`config.mk`:
```
export PLATFORM = asap7
export DESIGN_NAME = alu_z_stage
export DESIGN_NICKNAME = d
export VERILOG_FILES = /design/src/rtl/fpg8_alu_pkg.sv /design/src/rtl/alu_comb.sv /design/src/rtl/alu_z_stage.sv
export SDC_FILE = /design/constraint.sdc
export NUM_CORES = 1
export LEC_CHECK = 0
export ABC_AREA = 1
export BUFFER_PORTS_ARGS = -buffer_cell BUFx2_ASAP7_75t_R
export CAP_MARGIN = 0
export CORE_UTILIZATION = 50
export CORNER = TC
export DETAILED_ROUTE_END_ITERATION = 8
export GPL_TIMING_DRIVEN = 0
export PLACE_DENSITY = 0.72
export SYNTH_ARGS = -nofsm -noshare
export SYNTH_HDL_FRONTEND = slang
export SYNTH_SLANG_ARGS = --single-unit
```
`constraint.sdc`:
```
# times in ps, capacitances in fF
create_clock -name clk -period 362 [get_ports clk]
set_clock_uncertainty 5 [all_clocks]
set_input_delay 36.2 -clock clk [delete_from_list [all_inputs] [get_ports clk]]
set_output_delay 36.2 -clock clk [all_outputs]
set_load 1 [all_outputs]
```
`src/rtl/fpg8_alu_pkg.sv`:
```
// Shared definitions for the Z-stage ALU: opcodes, flag bit positions and FSM states.
package fpg8_alu_pkg;

    localparam logic [2:0] ALU_ADD  = 3'd0;
    localparam logic [2:0] ALU_SUB  = 3'd1;
    localparam logic [2:0] ALU_AND  = 3'd2;
    localparam logic [2:0] ALU_OR   = 3'd3;
    localparam logic [2:0] ALU_XOR  = 3'd4;
    localparam logic [2:0] ALU_NOT  = 3'd5;
    localparam logic [2:0] ALU_PASS = 3'd6;
    localparam logic [2:0] ALU_MULU = 3'd7;

    localparam int FLAG_N = 3;
    localparam int FLAG_Z = 2;
    localparam int FLAG_C = 1;
    localparam int FLAG_V = 0;

    localparam logic STATE_IDLE = 1'b0;
    localparam logic STATE_MUL  = 1'b1;

    typedef enum logic {
        IDLE = STATE_IDLE,
        MUL  = STATE_MUL
    } state_t;

endpackage

```
`src/rtl/alu_comb.sv`:
```
// Combinational single-cycle ALU datapath (ADD..PASS) producing result, carry and overflow.
module alu_comb
    import fpg8_alu_pkg::*;
#(
    parameter int WIDTH = 16
) (
    input  logic [WIDTH-1:0] a,
    input  logic [WIDTH-1:0] b,
    input  logic [2:0]       op,
    output logic [WIDTH-1:0] result,
    output logic             carry,
    output logic             overflow
);

    logic             is_sub;
    logic [WIDTH-1:0] b_eff;
    logic [WIDTH:0]   sum;

    // SUB reuses the adder as A + ~B + 1, so C=1 means no borrow.
    assign is_sub = (op == ALU_SUB);
    assign b_eff  = is_sub ? ~b : b;
    assign sum    = {1'b0, a} + {1'b0, b_eff} + {{WIDTH{1'b0}}, is_sub};

    always_comb begin
        result   = '0;
        carry    = 1'b0;
        overflow = 1'b0;
        case (op)
            ALU_ADD, ALU_SUB: begin
                result   = sum[WIDTH-1:0];
                carry    = sum[WIDTH];
                overflow = (a[WIDTH-1] == b_eff[WIDTH-1]) &&
                           (sum[WIDTH-1] != a[WIDTH-1]);
            end
            ALU_AND:  result = a & b;
            ALU_OR:   result = a | b;
            ALU_XOR:  result = a ^ b;
            ALU_NOT:  result = ~a;
            ALU_PASS: result = b;
            default:  result = '0;
        endcase
    end

endmodule

```
`src/rtl/alu_z_stage.sv`:
```
// ALU execution stage: single-cycle ops load Z directly; MULU runs a 16-step shift-add sequence.
module alu_z_stage
    import fpg8_alu_pkg::*;
#(
    parameter int WIDTH = 16
) (
    input  logic             clk,
    input  logic             reset,
    input  logic [WIDTH-1:0] from_bus,
    input  logic [WIDTH-1:0] Y_shifted,
    input  logic [2:0]       alu_op,
    input  logic             start,
    output logic             busy,
    output logic             done,
    output logic [WIDTH-1:0] Z_out,
    output logic [3:0]       flags
);

    state_t             state;
    state_t             state_next;
    logic [2*WIDTH-1:0] mcand;
    logic [2*WIDTH-1:0] acc;
    logic [2*WIDTH-1:0] acc_next;
    logic [WIDTH-1:0]   mult;
    logic [3:0]         cnt;

    logic [WIDTH-1:0]   comb_result;
    logic               comb_carry;
    logic               comb_overflow;

    logic               issue_single;
    logic               issue_mul;
    logic               mul_last;

    alu_comb #(
        .WIDTH(WIDTH)
    ) u_alu_comb (
        .a        (from_bus),
        .b        (Y_shifted),
        .op       (alu_op),
        .result   (comb_result),
        .carry    (comb_carry),
        .overflow (comb_overflow)
    );

    always_comb begin
        issue_single = (state == IDLE) && start && (alu_op != ALU_MULU);
        issue_mul    = (state == IDLE) && start && (alu_op == ALU_MULU);
        mul_last     = (state == MUL) && (cnt == 4'd15);
        acc_next     = mult[0] ? (acc + mcand) : acc;
    end

    always_comb begin
        state_next = state;
        case (state)
            IDLE:    if (issue_mul) state_next = MUL;
            MUL:     if (mul_last)  state_next = IDLE;
            default: state_next = IDLE;
        endcase
    end

    always_ff @(posedge clk) begin
        if (reset) state <= IDLE;
        else       state <= state_next;
    end

    // Reset discards any in-flight multiply so no partial product ever reaches Z.
    always_ff @(posedge clk) begin
        if (reset) begin
            Z_out <= '0;
            flags <= '0;
            done  <= 1'b0;
            mcand <= '0;
            acc   <= '0;
            mult  <= '0;
            cnt   <= '0;
        end else begin
            done <= 1'b0;
            if (issue_single) begin
                Z_out         <= comb_result;
                flags[FLAG_N] <= comb_result[WIDTH-1];
                flags[FLAG_Z] <= (comb_result == '0);
                flags[FLAG_C] <= comb_carry;
                flags[FLAG_V] <= comb_overflow;
                done          <= 1'b1;
            end
            if (issue_mul) begin
                mcand <= {{WIDTH{1'b0}}, from_bus};
                mult  <= Y_shifted;
                acc   <= '0;
                cnt   <= '0;
            end
            if (state == MUL) begin
                acc   <= acc_next;
                mcand <= mcand << 1;
                mult  <= mult >> 1;
                cnt   <= cnt + 4'd1;
                if (mul_last) begin
                    Z_out         <= acc_next[WIDTH-1:0];
                    flags[FLAG_N] <= acc_next[WIDTH-1];
                    flags[FLAG_Z] <= (acc_next[WIDTH-1:0] == '0);
                    flags[FLAG_C] <= 1'b0;
                    flags[FLAG_V] <= (acc_next[2*WIDTH-1:WIDTH] != '0);
                    done          <= 1'b1;
                end
            end
        end
    end

    assign busy = (state == MUL);

endmodule

```
==> impl_metrics.env, run 1 <==
export IMPL_status="finished with violations"
export IMPL_failed_checks="setup timing"
export IMPL_area_growth_synth_to_final_pct=12.4
export IMPL_final_setup_viol_count=14
export IMPL_dr_pass1_iters=3
export IMPL_number_of_fillers_in_the_final_layout=1641
export IMPL_worst_path_max_fanout=3
export IMPL_synth_top_cell_area_share=0.208
export IMPL_drt_vias_per_instance=7.22
export IMPL_fp_dieH_um=19.2
export IMPL_row_count=63
export IMPL_fin_total_pwr_mw=0.824
export IMPL_crit_start_category="flop"
export IMPL_gr_total_overflow=0
export IMPL_hold_viol_final=0
export IMPL_cts_inserted_buffers=9
export IMPL_min_delay_path_class="primary input to flop"
export IMPL_tritoncts_num_sinks=105
export IMPL_final_min_clock_period_ps=416
export IMPL_hold_start="reset"
export IMPL_die_width_um=19.2
export IMPL_grt_max_degree=20
export IMPL_total_routed_wirelength_um=3480
export IMPL_path_cells="NOR2x1, FAx1, INVx1, NAND3x1, NAND2x1, AOI21x1, OAI21x1, AOI21x1, OAI21x1, XOR2x2, AOI21x1, NAND2x1, NOR2x1, NAND3x1, AOI21x1, AOI21x1"
export IMPL_post_synth_cell_area_avg_um2=0.111
export IMPL_antennaDiodeCount=0
export IMPL_synth_sequential_area_ratio=0.208
export IMPL_initial_core_util=0.505
export IMPL_m4_track_demand_over_resource_in_global_routing=0.0183
export IMPL_timing_max_cap_violations=0
export IMPL_register_to_register_path_depth=16
export IMPL_slew_headroom=0.724
export IMPL_syn_area_um2=147
export IMPL_ctsHtreeMaxLevel=3
export IMPL_worst_voltage_drop_across_the_vdd_grid_mv=2.96
export IMPL_worstReg2RegStart="mcand[0]$_SDFFE_PP0P_"
export IMPL_timing_critical_path_required_ps=413
export IMPL_grt_setup_unrepaired="true"
export IMPL_hold_slack_final_ps=5.84
export IMPL_final_critical_path_setup_slack_ps=-54.3
export IMPL_critical_path_top_delay_family="compound AO/OA/AOI/OAI gates"
export IMPL_gr_usage_all_layers=0.117
export IMPL_drc=0
export IMPL_insertion_delay_ps=73
export IMPL_port_buffers=58
export IMPL_synthesis_nets=1366
export IMPL_r2r_slack_ps=-54
export IMPL_drt_wirelength_per_cell_um=2.18
export IMPL_worst_hold_path_endpoint="acc[27]$_SDFFE_PP0P_"
export IMPL_grt_m3_usage=0.270
export IMPL_synthesis_instances=1326
export IMPL_worst_pin_slew_ps=88.2
export IMPL_grt_busiest_layer="M3"
export IMPL_end_kind="flop"
export IMPL_min_path_cells=3
export IMPL_ant_nets=0
export IMPL_fp_coreArea_um2=291
export IMPL_cp_data_arrival_time_ps=468
export IMPL_gp_routability_congestion=0.597
export IMPL_groute_layer_m2_usage=0.252
export IMPL_yosys_warnings=1
export IMPL_synth_ff_latch_count=105
export IMPL_dieArea_um2=367
export IMPL_vias=11500
export IMPL_power_density_nw_per_um2=4980
export IMPL_dp_worst_setup_slack_ps=-84.8
export IMPL_clk_transition_reported_paths_ps=36
export IMPL_crit_top_cell="AOI21x1_ASAP7_75t_R"
export IMPL_grt_pass1_wl_um=5390
export IMPL_post_synth_main_area_contributors="DFFHQNx1_ASAP7_75t_R (21%), NOR2x1_ASAP7_75t_R (12%), NAND2x1_ASAP7_75t_R (7.5%), XOR2x2_ASAP7_75t_R (7.4%), OAI21x1_ASAP7_75t_R (6.1%)"
export IMPL_final_period_utilization=1.15
export IMPL_yosys_area_top_type="DFFHQNx1_ASAP7_75t_R"
export IMPL_number_of_global_route_vias_before_repair=10700
export IMPL_regToRegEndpoint="flags[0]$_SDFF_PP0_"
export IMPL_hpwlAfterDp_um=2770
export IMPL_layout_drive_gt1_share=0.360
export IMPL_ioPinCount=60
export IMPL_cts_max_path_buffers=2
export IMPL_p_leak_nw=163
export IMPL_post_synth_num_cell_types=37
export IMPL_upper_clock_frequency_limit_mhz=2400
export IMPL_cpPeakStageDelay_ps=66
export IMPL_critical_path_n_buffers_inverters=1
export IMPL_final_net_count=1503
export IMPL_clock_tree_root_cell="BUFx4_ASAP7_75t_R"
export IMPL_cts_tree="done"
export IMPL_maxSlewViolCount=0
export IMPL_layout_core_utilization=0.568
export IMPL_crit_type="flop to flop"
export IMPL_detailedRoute_firstIterationViolations=158
export IMPL_critical_path_slowest_cell="DFFHQNx1_ASAP7_75t_R"
[cell usage in the layout, fill, tap and decap left out, types with 4 or more instances in the layout]
cell type	netlist	routed
AND2x2_ASAP7_75t_R	87	87
OAI21x1_ASAP7_75t_R	77	77
OA211x2_ASAP7_75t_R	30	30
AO32x1_ASAP7_75t_R	14	14
AOI21x1_ASAP7_75t_R	73	73
XOR2x2_ASAP7_75t_R	68	68
OR2x2_ASAP7_75t_R	8	8
NAND2x2_ASAP7_75t_R	2	12
BUFx4_ASAP7_75t_R	0	9
NAND2x1_ASAP7_75t_R	126	116
NAND3x1_ASAP7_75t_R	8	8
BUFx6f_ASAP7_75t_R	2	5
OR3x1_ASAP7_75t_R	14	14
INVx2_ASAP7_75t_R	5	15
NOR2x1_ASAP7_75t_R	196	188
NOR2x2_ASAP7_75t_R	2	10
BUFx3_ASAP7_75t_R	0	69
AND3x1_ASAP7_75t_R	17	17
MAJx2_ASAP7_75t_R	5	5
DFFHQNx1_ASAP7_75t_R	105	101
BUFx2_ASAP7_75t_R	59	114
AO22x1_ASAP7_75t_R	31	31
XNOR2x2_ASAP7_75t_R	20	20
DFFHQNx2_ASAP7_75t_R	0	4
OA21x2_ASAP7_75t_R	60	60
AOI22x1_ASAP7_75t_R	5	5
AO21x1_ASAP7_75t_R	101	98
OAI22x1_ASAP7_75t_R	17	17
INVx1_ASAP7_75t_R	174	163
[registers in the layout, summed over array words and instances, names as in the netlist]
name and cells:
mcand 32, mult 16, flags 3, cnt 4, busy 1, Z_out 16, done 1, acc 32
[logic make-up (layout without fill, tap and decap cells)]
kind of cell	Yosys count	count (layout)	share of synthesized area
XOR/XNOR	92	92	0.101
AO/OA/AOI/OAI	416	416	0.314
adder cells (fa/ha/maj)	7	7	0.00723
buffers and inverters	240	382	0.0849
AND/OR/NAND/NOR	466	466	0.285
flip-flops	105	105	0.208
[routing by layer]
layer	wire, um	part of all wire
M2	1220	0.35
M3	1900	0.55
M4	294	0.085
M5	58	0.017
M6	0	0
M7	0	0
[synth_stat cells]
cell                  count
BUFx6f_ASAP7_75t_R        2
AO32x1_ASAP7_75t_R       14
AO21x1_ASAP7_75t_R      101
MAJx2_ASAP7_75t_R         5
NAND2x2_ASAP7_75t_R       2
OR2x2_ASAP7_75t_R         8
OR2x6_ASAP7_75t_R         1
AND3x1_ASAP7_75t_R       17
AOI221x1_ASAP7_75t_R      2
OA21x2_ASAP7_75t_R       60
AND5x1_ASAP7_75t_R        1
INVx2_ASAP7_75t_R         5
AOI22x1_ASAP7_75t_R       5
NAND2x1_ASAP7_75t_R     126
OAI22x1_ASAP7_75t_R      17
XOR2x2_ASAP7_75t_R       68
OR3x1_ASAP7_75t_R        14
XNOR2x2_ASAP7_75t_R      20
INVx1_ASAP7_75t_R       174
DFFHQNx1_ASAP7_75t_R    105
NOR2x1_ASAP7_75t_R      196
NOR3x1_ASAP7_75t_R        3
OA211x2_ASAP7_75t_R      30
NAND3x1_ASAP7_75t_R       8
FAx1_ASAP7_75t_R          2
XOR2x1_ASAP7_75t_R        3
XNOR2x1_ASAP7_75t_R       1
BUFx2_ASAP7_75t_R        59
NOR2x2_ASAP7_75t_R        2
AO22x1_ASAP7_75t_R       31
OR4x1_ASAP7_75t_R         1
OAI21x1_ASAP7_75t_R      77
AOI211x1_ASAP7_75t_R      3
AND2x2_ASAP7_75t_R       87
OA22x2_ASAP7_75t_R        2
AO221x1_ASAP7_75t_R       1
AOI21x1_ASAP7_75t_R      73
[per-stage QoR]
step | std cells | area, um2 | TNS, ps
2_1_floorplan | 1326 | 148 | -45.7
3_3_place_gp | 1510 | 155 | -805
3_5_place_dp | 1510 | 155 | -846
4_1_cts | 1571 | 163 | -318
5_1_grt | 1594 | 165 | -489
6_report | 1594 | 165 | -241
[power breakdown]
group | switching [mW] | internal [mW]
clock | 0.137 | 0.0863
combinational | 0.140 | 0.0997
sequential | 0.00703 | 0.354
total | 0.284 | 0.540
[area by class of cell]
| type | count | area, um2 | area share |
|---|---|---|---|
| Buffer | 61 | 4.84 | 0.0293 |
| Clock buffer | 11 | 1.43 | 0.00864 |
| Clock inverter | 5 | 1.39 | 0.00838 |
| Inverter | 179 | 8.08 | 0.0488 |
| Multi-Input combinational cell | 981 | 105 | 0.636 |
| Sequential cell | 105 | 30.7 | 0.185 |
| Tap cell | 126 | 3.67 | 0.0222 |
| Timing Repair Buffer | 126 | 10.2 | 0.0614 |
[worst register-to-register path: stages (launching register included)]
cell and delay [ps]:
DFFHQNx1_ASAP7_75t_R 66, NOR2x1_ASAP7_75t_R 25, FAx1_ASAP7_75t_R 26, INVx1_ASAP7_75t_R 20
NAND3x1_ASAP7_75t_R 23, NAND2x1_ASAP7_75t_R 18, AOI21x1_ASAP7_75t_R 23, OAI21x1_ASAP7_75t_R 20
AOI21x1_ASAP7_75t_R 28, OAI21x1_ASAP7_75t_R 17, XOR2x2_ASAP7_75t_R 36, AOI21x1_ASAP7_75t_R 13
NAND2x1_ASAP7_75t_R 19, NOR2x1_ASAP7_75t_R 17, NAND3x1_ASAP7_75t_R 20, AOI21x1_ASAP7_75t_R 14
AOI21x1_ASAP7_75t_R 13
[worst max-delay path by stage]
stage | cells after the start | start | to
2_1_floorplan | 16 | mcand[1]$_SDFFE_PP0P_ | flags[0]$_SDFF_PP0_
3_3_place_gp | 16 | mcand[0]$_SDFFE_PP0P_ | flags[0]$_SDFF_PP0_
3_5_place_dp | 16 | mcand[0]$_SDFFE_PP0P_ | flags[0]$_SDFF_PP0_
4_1_cts | 16 | mcand[0]$_SDFFE_PP0P_ | flags[0]$_SDFF_PP0_
5_1_grt | 16 | mcand[0]$_SDFFE_PP0P_ | flags[0]$_SDFF_PP0_
6_report | 16 | mcand[0]$_SDFFE_PP0P_ | flags[0]$_SDFF_PP0_
[timing repair]
item	in CTS	in global routing
endpoints found under the hold margin	8	1
setup buffers	41	23
setup endpoints to repair	21	26
gates cloned	0	0
hold buffers	4	1
gates resized for setup	16	22
pin swaps	27	39
Note: power is estimated with default switching activity, not from simulation.
==> inputs of run 2 (changes only) <==
--- a/config.mk
+++ b/config.mk
@@ -8,11 +8,11 @@
 export ABC_AREA = 1
 export BUFFER_PORTS_ARGS = -buffer_cell BUFx2_ASAP7_75t_R
 export CAP_MARGIN = 0
-export CORE_UTILIZATION = 50
+export CORE_UTILIZATION = 35
 export CORNER = TC
 export DETAILED_ROUTE_END_ITERATION = 8
 export GPL_TIMING_DRIVEN = 0
-export PLACE_DENSITY = 0.72
+export SLEW_MARGIN = 20
 export SYNTH_ARGS = -nofsm -noshare
 export SYNTH_HDL_FRONTEND = slang
 export SYNTH_SLANG_ARGS = --single-unit
==> run 2 against run 1 <==
Against the previous run:
- largest cell class unchanged
- clock power is 10% higher
- worst hold slack better by 7.2 ps
- critical path depth is 1 higher
- non-clock buffer count is 11 higher
- worst setup slack better by 1.4 ps
- combinational power hardly changed
- the run still ends with setup timing unresolved
==> impl_metrics.env, run 2 (synthesis gave the netlist of run 1 again) <==
export IMPL_ioPinCount=60
export IMPL_final_critical_path_setup_slack_ps=-53.0
export IMPL_p_leak_nw=165
export IMPL_final_net_count=1514
export IMPL_failed_checks="setup timing"
export IMPL_m2_length_um=1450
export IMPL_layout_drive_gt1_share=0.360
export IMPL_vias=11600
export IMPL_grt_max_degree=19
export IMPL_cpPeakStageDelay_ps=68
export IMPL_power_density_nw_per_um2=5100
export IMPL_gr_total_overflow=0
export IMPL_worst_pin_slew_ps=92.6
export IMPL_critical_path_slowest_cell="DFFHQNx2_ASAP7_75t_R"
export IMPL_total_routed_wirelength_um=3670
export IMPL_timing_max_cap_violations=0
export IMPL_drt_vias_per_instance=7.13
export IMPL_gr_usage_all_layers=0.0877
export IMPL_detailedRoute_firstIterationViolations=153
export IMPL_worst_voltage_drop_across_the_vdd_grid_mv=2.19
export IMPL_grt_setup_unrepaired="true"
export IMPL_placedCellCount=1534
export IMPL_cts_tree="done"
export IMPL_layout_top_registers="acc: 32 flops, mcand: 32 flops"
export IMPL_gp_routability_congestion=0.574
export IMPL_final_instance_count_without_filler_cells=1629
export IMPL_end_kind="flop"
export IMPL_cts_inserted_buffers=9
export IMPL_fp_coreArea_um2=414
export IMPL_port_buffers=58
export IMPL_tritoncts_num_sinks=105
export IMPL_cts_max_path_buffers=2
export IMPL_initial_core_util=0.355
export IMPL_upper_clock_frequency_limit_mhz=2410
export IMPL_grt_pass1_wl_um=5560
export IMPL_dr_wl_m4_um=277
export IMPL_hold_viol_final=0
export IMPL_antennaDiodeCount=0
export IMPL_final_period_utilization=1.15
export IMPL_slew_headroom=0.710
export IMPL_crit_type="flop to flop"
export IMPL_status="finished with violations"
export IMPL_final_setup_viol_count=12
export IMPL_clock_tree_root_cell="BUFx4_ASAP7_75t_R"
export IMPL_ant_nets=0
export IMPL_number_of_global_route_vias_before_repair=10400
export IMPL_drc=0
export IMPL_maxSlewViolCount=0
export IMPL_min_delay_path_class="primary input to flop"
export IMPL_ctsHtreeMaxLevel=3
export IMPL_commonest_non_fill_non_tap_cell_in_the_layout="NOR2x1_ASAP7_75t_R"
export IMPL_timing_critical_path_required_ps=415
export IMPL_dr_pass1_iters=4
export IMPL_final_min_clock_period_ps=415
export IMPL_hold_slack_final_ps=13.0
export IMPL_clk_transition_reported_paths_ps=32
export IMPL_path_cells="BUFx3, XOR2x2, NAND2x2, NOR2x1, NAND2x1, INVx1, NAND2x1, NOR2x2, OAI21x1, OAI21x1, XOR2x2, AOI21x1, NAND2x1, NOR2x1, NAND3x1, AOI21x1, AOI21x1"
export IMPL_insertion_delay_ps=73
export IMPL_drt_wirelength_per_cell_um=2.25
export IMPL_dieArea_um2=506
export IMPL_die_width_um=22.5
export IMPL_hpwlAfterDp_um=2950
export IMPL_route_m3_wl_um=1900
export IMPL_crit_start_category="flop"
export IMPL_area_growth_synth_to_final_pct=13.3
export IMPL_worst_path_max_fanout=3
export IMPL_fp_dieH_um=22.5
export IMPL_row_count=75
export IMPL_cp_data_arrival_time_ps=468
export IMPL_most_common_layout_cells="NOR2x1_ASAP7_75t_R (190), INVx1_ASAP7_75t_R (167), NAND2x1_ASAP7_75t_R (118)"
## run 2: repair_timing
item	4_1_cts	5_1_grt
hold buffers	4	2
setup buffers	61	16
pin swaps	50	41
resized for setup	19	11
endpoints found under the hold margin	8	3
setup endpoints to repair	21	24
## run 2: worst max-delay path, delay by kind of cell, from the launching register on
family / cells / cell delay (ps)
and+or+nand+nor: 8 / 146
AOI/OAI and AO/OA: 5 / 78
DFF: 1 / 68
xor gates and xnor gates: 2 / 66
buffers and inverters: 2 / 36
## run 2: layout make-up
class                   count  area, um2
fillers                  2167        248
clock buffers              13       1.98
inverters                 179       8.02
repair buffers            137       11.2
well taps                 150       4.37
flip-flops and latches    105       30.7
plain buffers              61       4.78
clock inverters             3      0.612
multi-input cells         981        105
## run 2: path summary, 6_finish.rpt
path	from	endpoint	slack [ps]	cells after the start
setup reg to reg	mcand[7]$_SDFFE_PP0P_	flags[0]$_SDFF_PP0_	-53	17
hold / removal	start	flags[1]$_SDFF_PP0_	13	4
setup / recovery	mcand[7]$_SDFFE_PP0P_	flags[0]$_SDFF_PP0_	-53	17
hold reg to reg	cnt[1]$_SDFFE_PP0P_	cnt[1]$_SDFFE_PP0P_	60	1
## run 2: per-layer routing
layer / part of all wire / vias up / global-route usage
M7: 0 / - / 0
M6: 0 / 0 / 0
M5: 0.010 / 2 / 0.00970
M4: 0.075 / 40 / 0.0230
M3: 0.52 / 477 / 0.189
M2: 0.40 / 6478 / 0.200
M1: - / 4615 / -
## run 2: report_power, final
group | internal, mW | switching, mW | total, mW
Combinational | 0.101 | 0.142 | 0.242
Clock | 0.115 | 0.132 | 0.247
Sequential | 0.354 | 0.00687 | 0.361
Total | 0.570 | 0.280 | 0.850
## run 2: per-stage QoR
| step | setup slack (ps) | power (mW) | instance area, um2 | util | setup TNS [ps] |
|---|---|---|---|---|---|
| floorplan | -30.9 | 0.567 | 148 | - | -45.7 |
| global route | -71.0 | 0.876 | 167 | 0.402 | -391 |
| global placement | -85.0 | 0.613 | 156 | 0.377 | -796 |
| finish | -53.0 | 0.850 | 167 | 0.402 | -178 |
| CTS | -56.0 | 0.852 | 165 | 0.398 | -172 |
| detailed placement | -84.1 | 0.615 | 156 | 0.377 | -847 |
==> inputs of run 3 (changes only) <==
--- a/config.mk
+++ b/config.mk
@@ -6,7 +6,7 @@
 export NUM_CORES = 1
 export LEC_CHECK = 0
 export ABC_AREA = 1
-export BUFFER_PORTS_ARGS = -buffer_cell BUFx2_ASAP7_75t_R
+export BUFFER_PORTS_ARGS = -buffer_cell BUFx3_ASAP7_75t_R
 export CAP_MARGIN = 0
 export CORE_UTILIZATION = 35
 export CORNER = TC
==> run 3 against run 2 <==
Against the previous run:
- sequential power hardly changed
- global-route usage is essentially flat
- worst hold slack worse by 7.7 ps
- utilization grew 0.32 points
- the flow still finishes with violations (setup timing)
- largest cell class unchanged
- worst setup slack got worse by 0.15 ps
- non-clock buffer count increased by 6
- power down 2.0%
- largest power group unchanged
- critical path depth decreased by 1
- final area rose by 0.80%
==> impl_metrics.env, run 3 (synthesis gave the netlist of run 1 again) <==
export IMPL_final_critical_path_setup_slack_ps=-53.1
export IMPL_maxSlewViolCount=0
export IMPL_grt_busiest_layer="M2"
export IMPL_p_leak_nw=169
export IMPL_worstReg2RegStart="acc[0]$_SDFFE_PP0P_"
export IMPL_total_routed_wirelength_um=3700
export IMPL_regToRegEndpoint="flags[0]$_SDFF_PP0_"
export IMPL_detailedRoute_firstIterationViolations=148
export IMPL_slew_headroom=0.726
export IMPL_worst_hold_path_endpoint="cnt[1]$_SDFFE_PP0P_"
export IMPL_crit_start_category="flop"
export IMPL_layout_drive_gt1_share=0.365
export IMPL_power_density_nw_per_um2=4960
export IMPL_hpwlAfterDp_um=2950
export IMPL_fp_dieH_um=22.5
export IMPL_crit_top_cell="AOI21x1_ASAP7_75t_R"
export IMPL_insertion_delay_ps=73
export IMPL_worst_pin_slew_ps=87.8
export IMPL_final_setup_viol_count=8
export IMPL_end_kind="flop"
export IMPL_critical_path_slowest_cell="DFFHQNx1_ASAP7_75t_R"
export IMPL_worst_voltage_drop_across_the_vdd_grid_mv=2.35
export IMPL_grt_setup_unrepaired="true"
export IMPL_fp_coreArea_um2=414
export IMPL_layout_area_seq_um2=30.7
export IMPL_layout_top_registers="acc: 32 flops, mcand: 32 flops"
export IMPL_upper_clock_frequency_limit_mhz=2410
export IMPL_drt_vias_per_instance=7.03
export IMPL_cp_data_arrival_time_ps=467
export IMPL_commonest_non_fill_non_tap_cell_in_the_layout="NOR2x1_ASAP7_75t_R"
export IMPL_dr_pass1_iters=4
export IMPL_number_of_global_route_vias_before_repair=10400
export IMPL_drt_wirelength_per_cell_um=2.26
export IMPL_row_count=75
export IMPL_min_path_cells=3
export IMPL_grt_pass1_wl_um=5560
export IMPL_area_growth_synth_to_final_pct=14.3
export IMPL_gr_usage_all_layers=0.0880
export IMPL_critical_path_n_buffers_inverters=1
export IMPL_placedCellCount=1534
export IMPL_vias=11500
export IMPL_number_of_fillers_in_the_final_layout=2162
export IMPL_die_width_um=22.5
export IMPL_hold_viol_final=0
export IMPL_most_common_layout_cells="NOR2x1_ASAP7_75t_R (191), INVx1_ASAP7_75t_R (164), BUFx3_ASAP7_75t_R (140)"
export IMPL_r2r_slack_ps=-53
export IMPL_timing_max_cap_violations=0
export IMPL_m4_track_demand_over_resource_in_global_routing=0.0199
export IMPL_port_buffers=58
export IMPL_status="finished with violations"
export IMPL_crit_type="flop to flop"
export IMPL_grt_max_degree=19
export IMPL_antennaDiodeCount=0
export IMPL_gp_routability_congestion=0.576
export IMPL_cts_inserted_buffers=9
export IMPL_hold_start="reset"
export IMPL_drc=0
export IMPL_grt_m3_usage=0.191
export IMPL_ioPinCount=60
export IMPL_groute_layer_m2_usage=0.202
export IMPL_combined_area_of_the_multi_input_logic_cells_um2=105
export IMPL_tritoncts_num_sinks=105
export IMPL_register_to_register_path_depth=16
export IMPL_cts_tree="done"
export IMPL_final_net_count=1520
export IMPL_critical_path_top_delay_family="compound AO/OA/AOI/OAI gates"
export IMPL_ctsHtreeMaxLevel=3
export IMPL_fin_tns_setup_ps=-136
export IMPL_clk_transition_reported_paths_ps=34
export IMPL_ant_nets=0
export IMPL_initial_core_util=0.355
export IMPL_min_delay_path_class="primary input to flop"
export IMPL_final_period_utilization=1.15
export IMPL_clock_tree_root_cell="BUFx4_ASAP7_75t_R"
export IMPL_gr_total_overflow=0
export IMPL_failed_checks="setup timing"
export IMPL_path_cells="NOR2x1, FAx1, INVx1, NAND3x1, NAND2x1, AOI21x1, OAI21x1, AOI21x1, OAI21x1, XOR2x2, AOI21x1, NAND2x1, NOR2x1, NAND3x1, AOI21x1, AOI21x1"
export IMPL_worst_path_max_fanout=3
export IMPL_cts_max_path_buffers=2
export IMPL_timing_critical_path_required_ps=414
export IMPL_dieArea_um2=506
export IMPL_cpPeakStageDelay_ps=61
export IMPL_dp_worst_setup_slack_ps=-85.9
export IMPL_final_min_clock_period_ps=415
export IMPL_final_instance_count_without_filler_cells=1634
## run 3: repair_timing
| action | CTS | global route |
|---|---|---|
| hold buffers | 5 | 0 |
| endpoints found under the setup margin | 22 | 23 |
| endpoints found under the hold margin | 8 | 0 |
| setup buffers | 46 | 34 |
| resized for setup | 11 | 26 |
| pin swaps | 26 | 26 |
## run 3: tightest hold or removal path, cell delays in order
cell	delay, ps
BUFx2_ASAP7_75t_R	17
BUFx2_ASAP7_75t_R	33
AOI211x1_ASAP7_75t_R	15
## run 3: final cells by class
cell class	instances	area share
clock inverter	4	0.00408
clock buffer	11	0.00928
inverter	179	0.0481
sequential	105	0.182
buffer	61	0.0284
multi-input combinational	981	0.626
timing repair buffer	143	0.0760
tap	150	0.0260
## run 3: power by group
part | leakage, nW | internal (mW) | switching [mW]
Clock | 2.73 | 0.0927 | 0.131
Combinational | 143 | 0.106 | 0.143
Sequential | 23.3 | 0.354 | 0.00685
## run 3: through the flow
| stage | area, um2 | power (mW) | hold WS (ps) | util |
|---|---|---|---|---|
| 3_3_place_gp | 157 | 0.619 | 59.5 | 0.379 |
| 2_1_floorplan | 148 | 0.567 | 42.0 | - |
| 5_1_grt | 168 | 0.858 | 2.22 | 0.406 |
| 3_5_place_dp | 157 | 0.620 | 59.7 | 0.379 |
| 4_1_cts | 164 | 0.834 | 2.64 | 0.396 |
| 6_report | 168 | 0.833 | 5.32 | 0.406 |
## run 3: worst max path at each step
stage / endpoint / depth (start not counted) / startpoint / slack, ps
2_1_floorplan: flags[0]$_SDFF_PP0_ / 16 / mcand[1]$_SDFFE_PP0P_ / -31
3_3_place_gp: flags[0]$_SDFF_PP0_ / 16 / mcand[1]$_SDFFE_PP0P_ / -85
3_5_place_dp: flags[0]$_SDFF_PP0_ / 16 / mcand[1]$_SDFFE_PP0P_ / -86
4_1_cts: flags[0]$_SDFF_PP0_ / 16 / acc[0]$_SDFFE_PP0P_ / -60
5_1_grt: flags[0]$_SDFF_PP0_ / 16 / acc[0]$_SDFFE_PP0P_ / -73
6_report: flags[0]$_SDFF_PP0_ / 16 / acc[0]$_SDFFE_PP0P_ / -53
## run 3: layer usage
layer  wire length (um)  vias up  part of all wire
M7                    0        -                 0
M6                    0        0                 0
M5                   38        2             0.010
M4                  273       40             0.074
M3                 1930      440              0.52
M2                 1450     6375              0.39
M1                    -     4628                 -
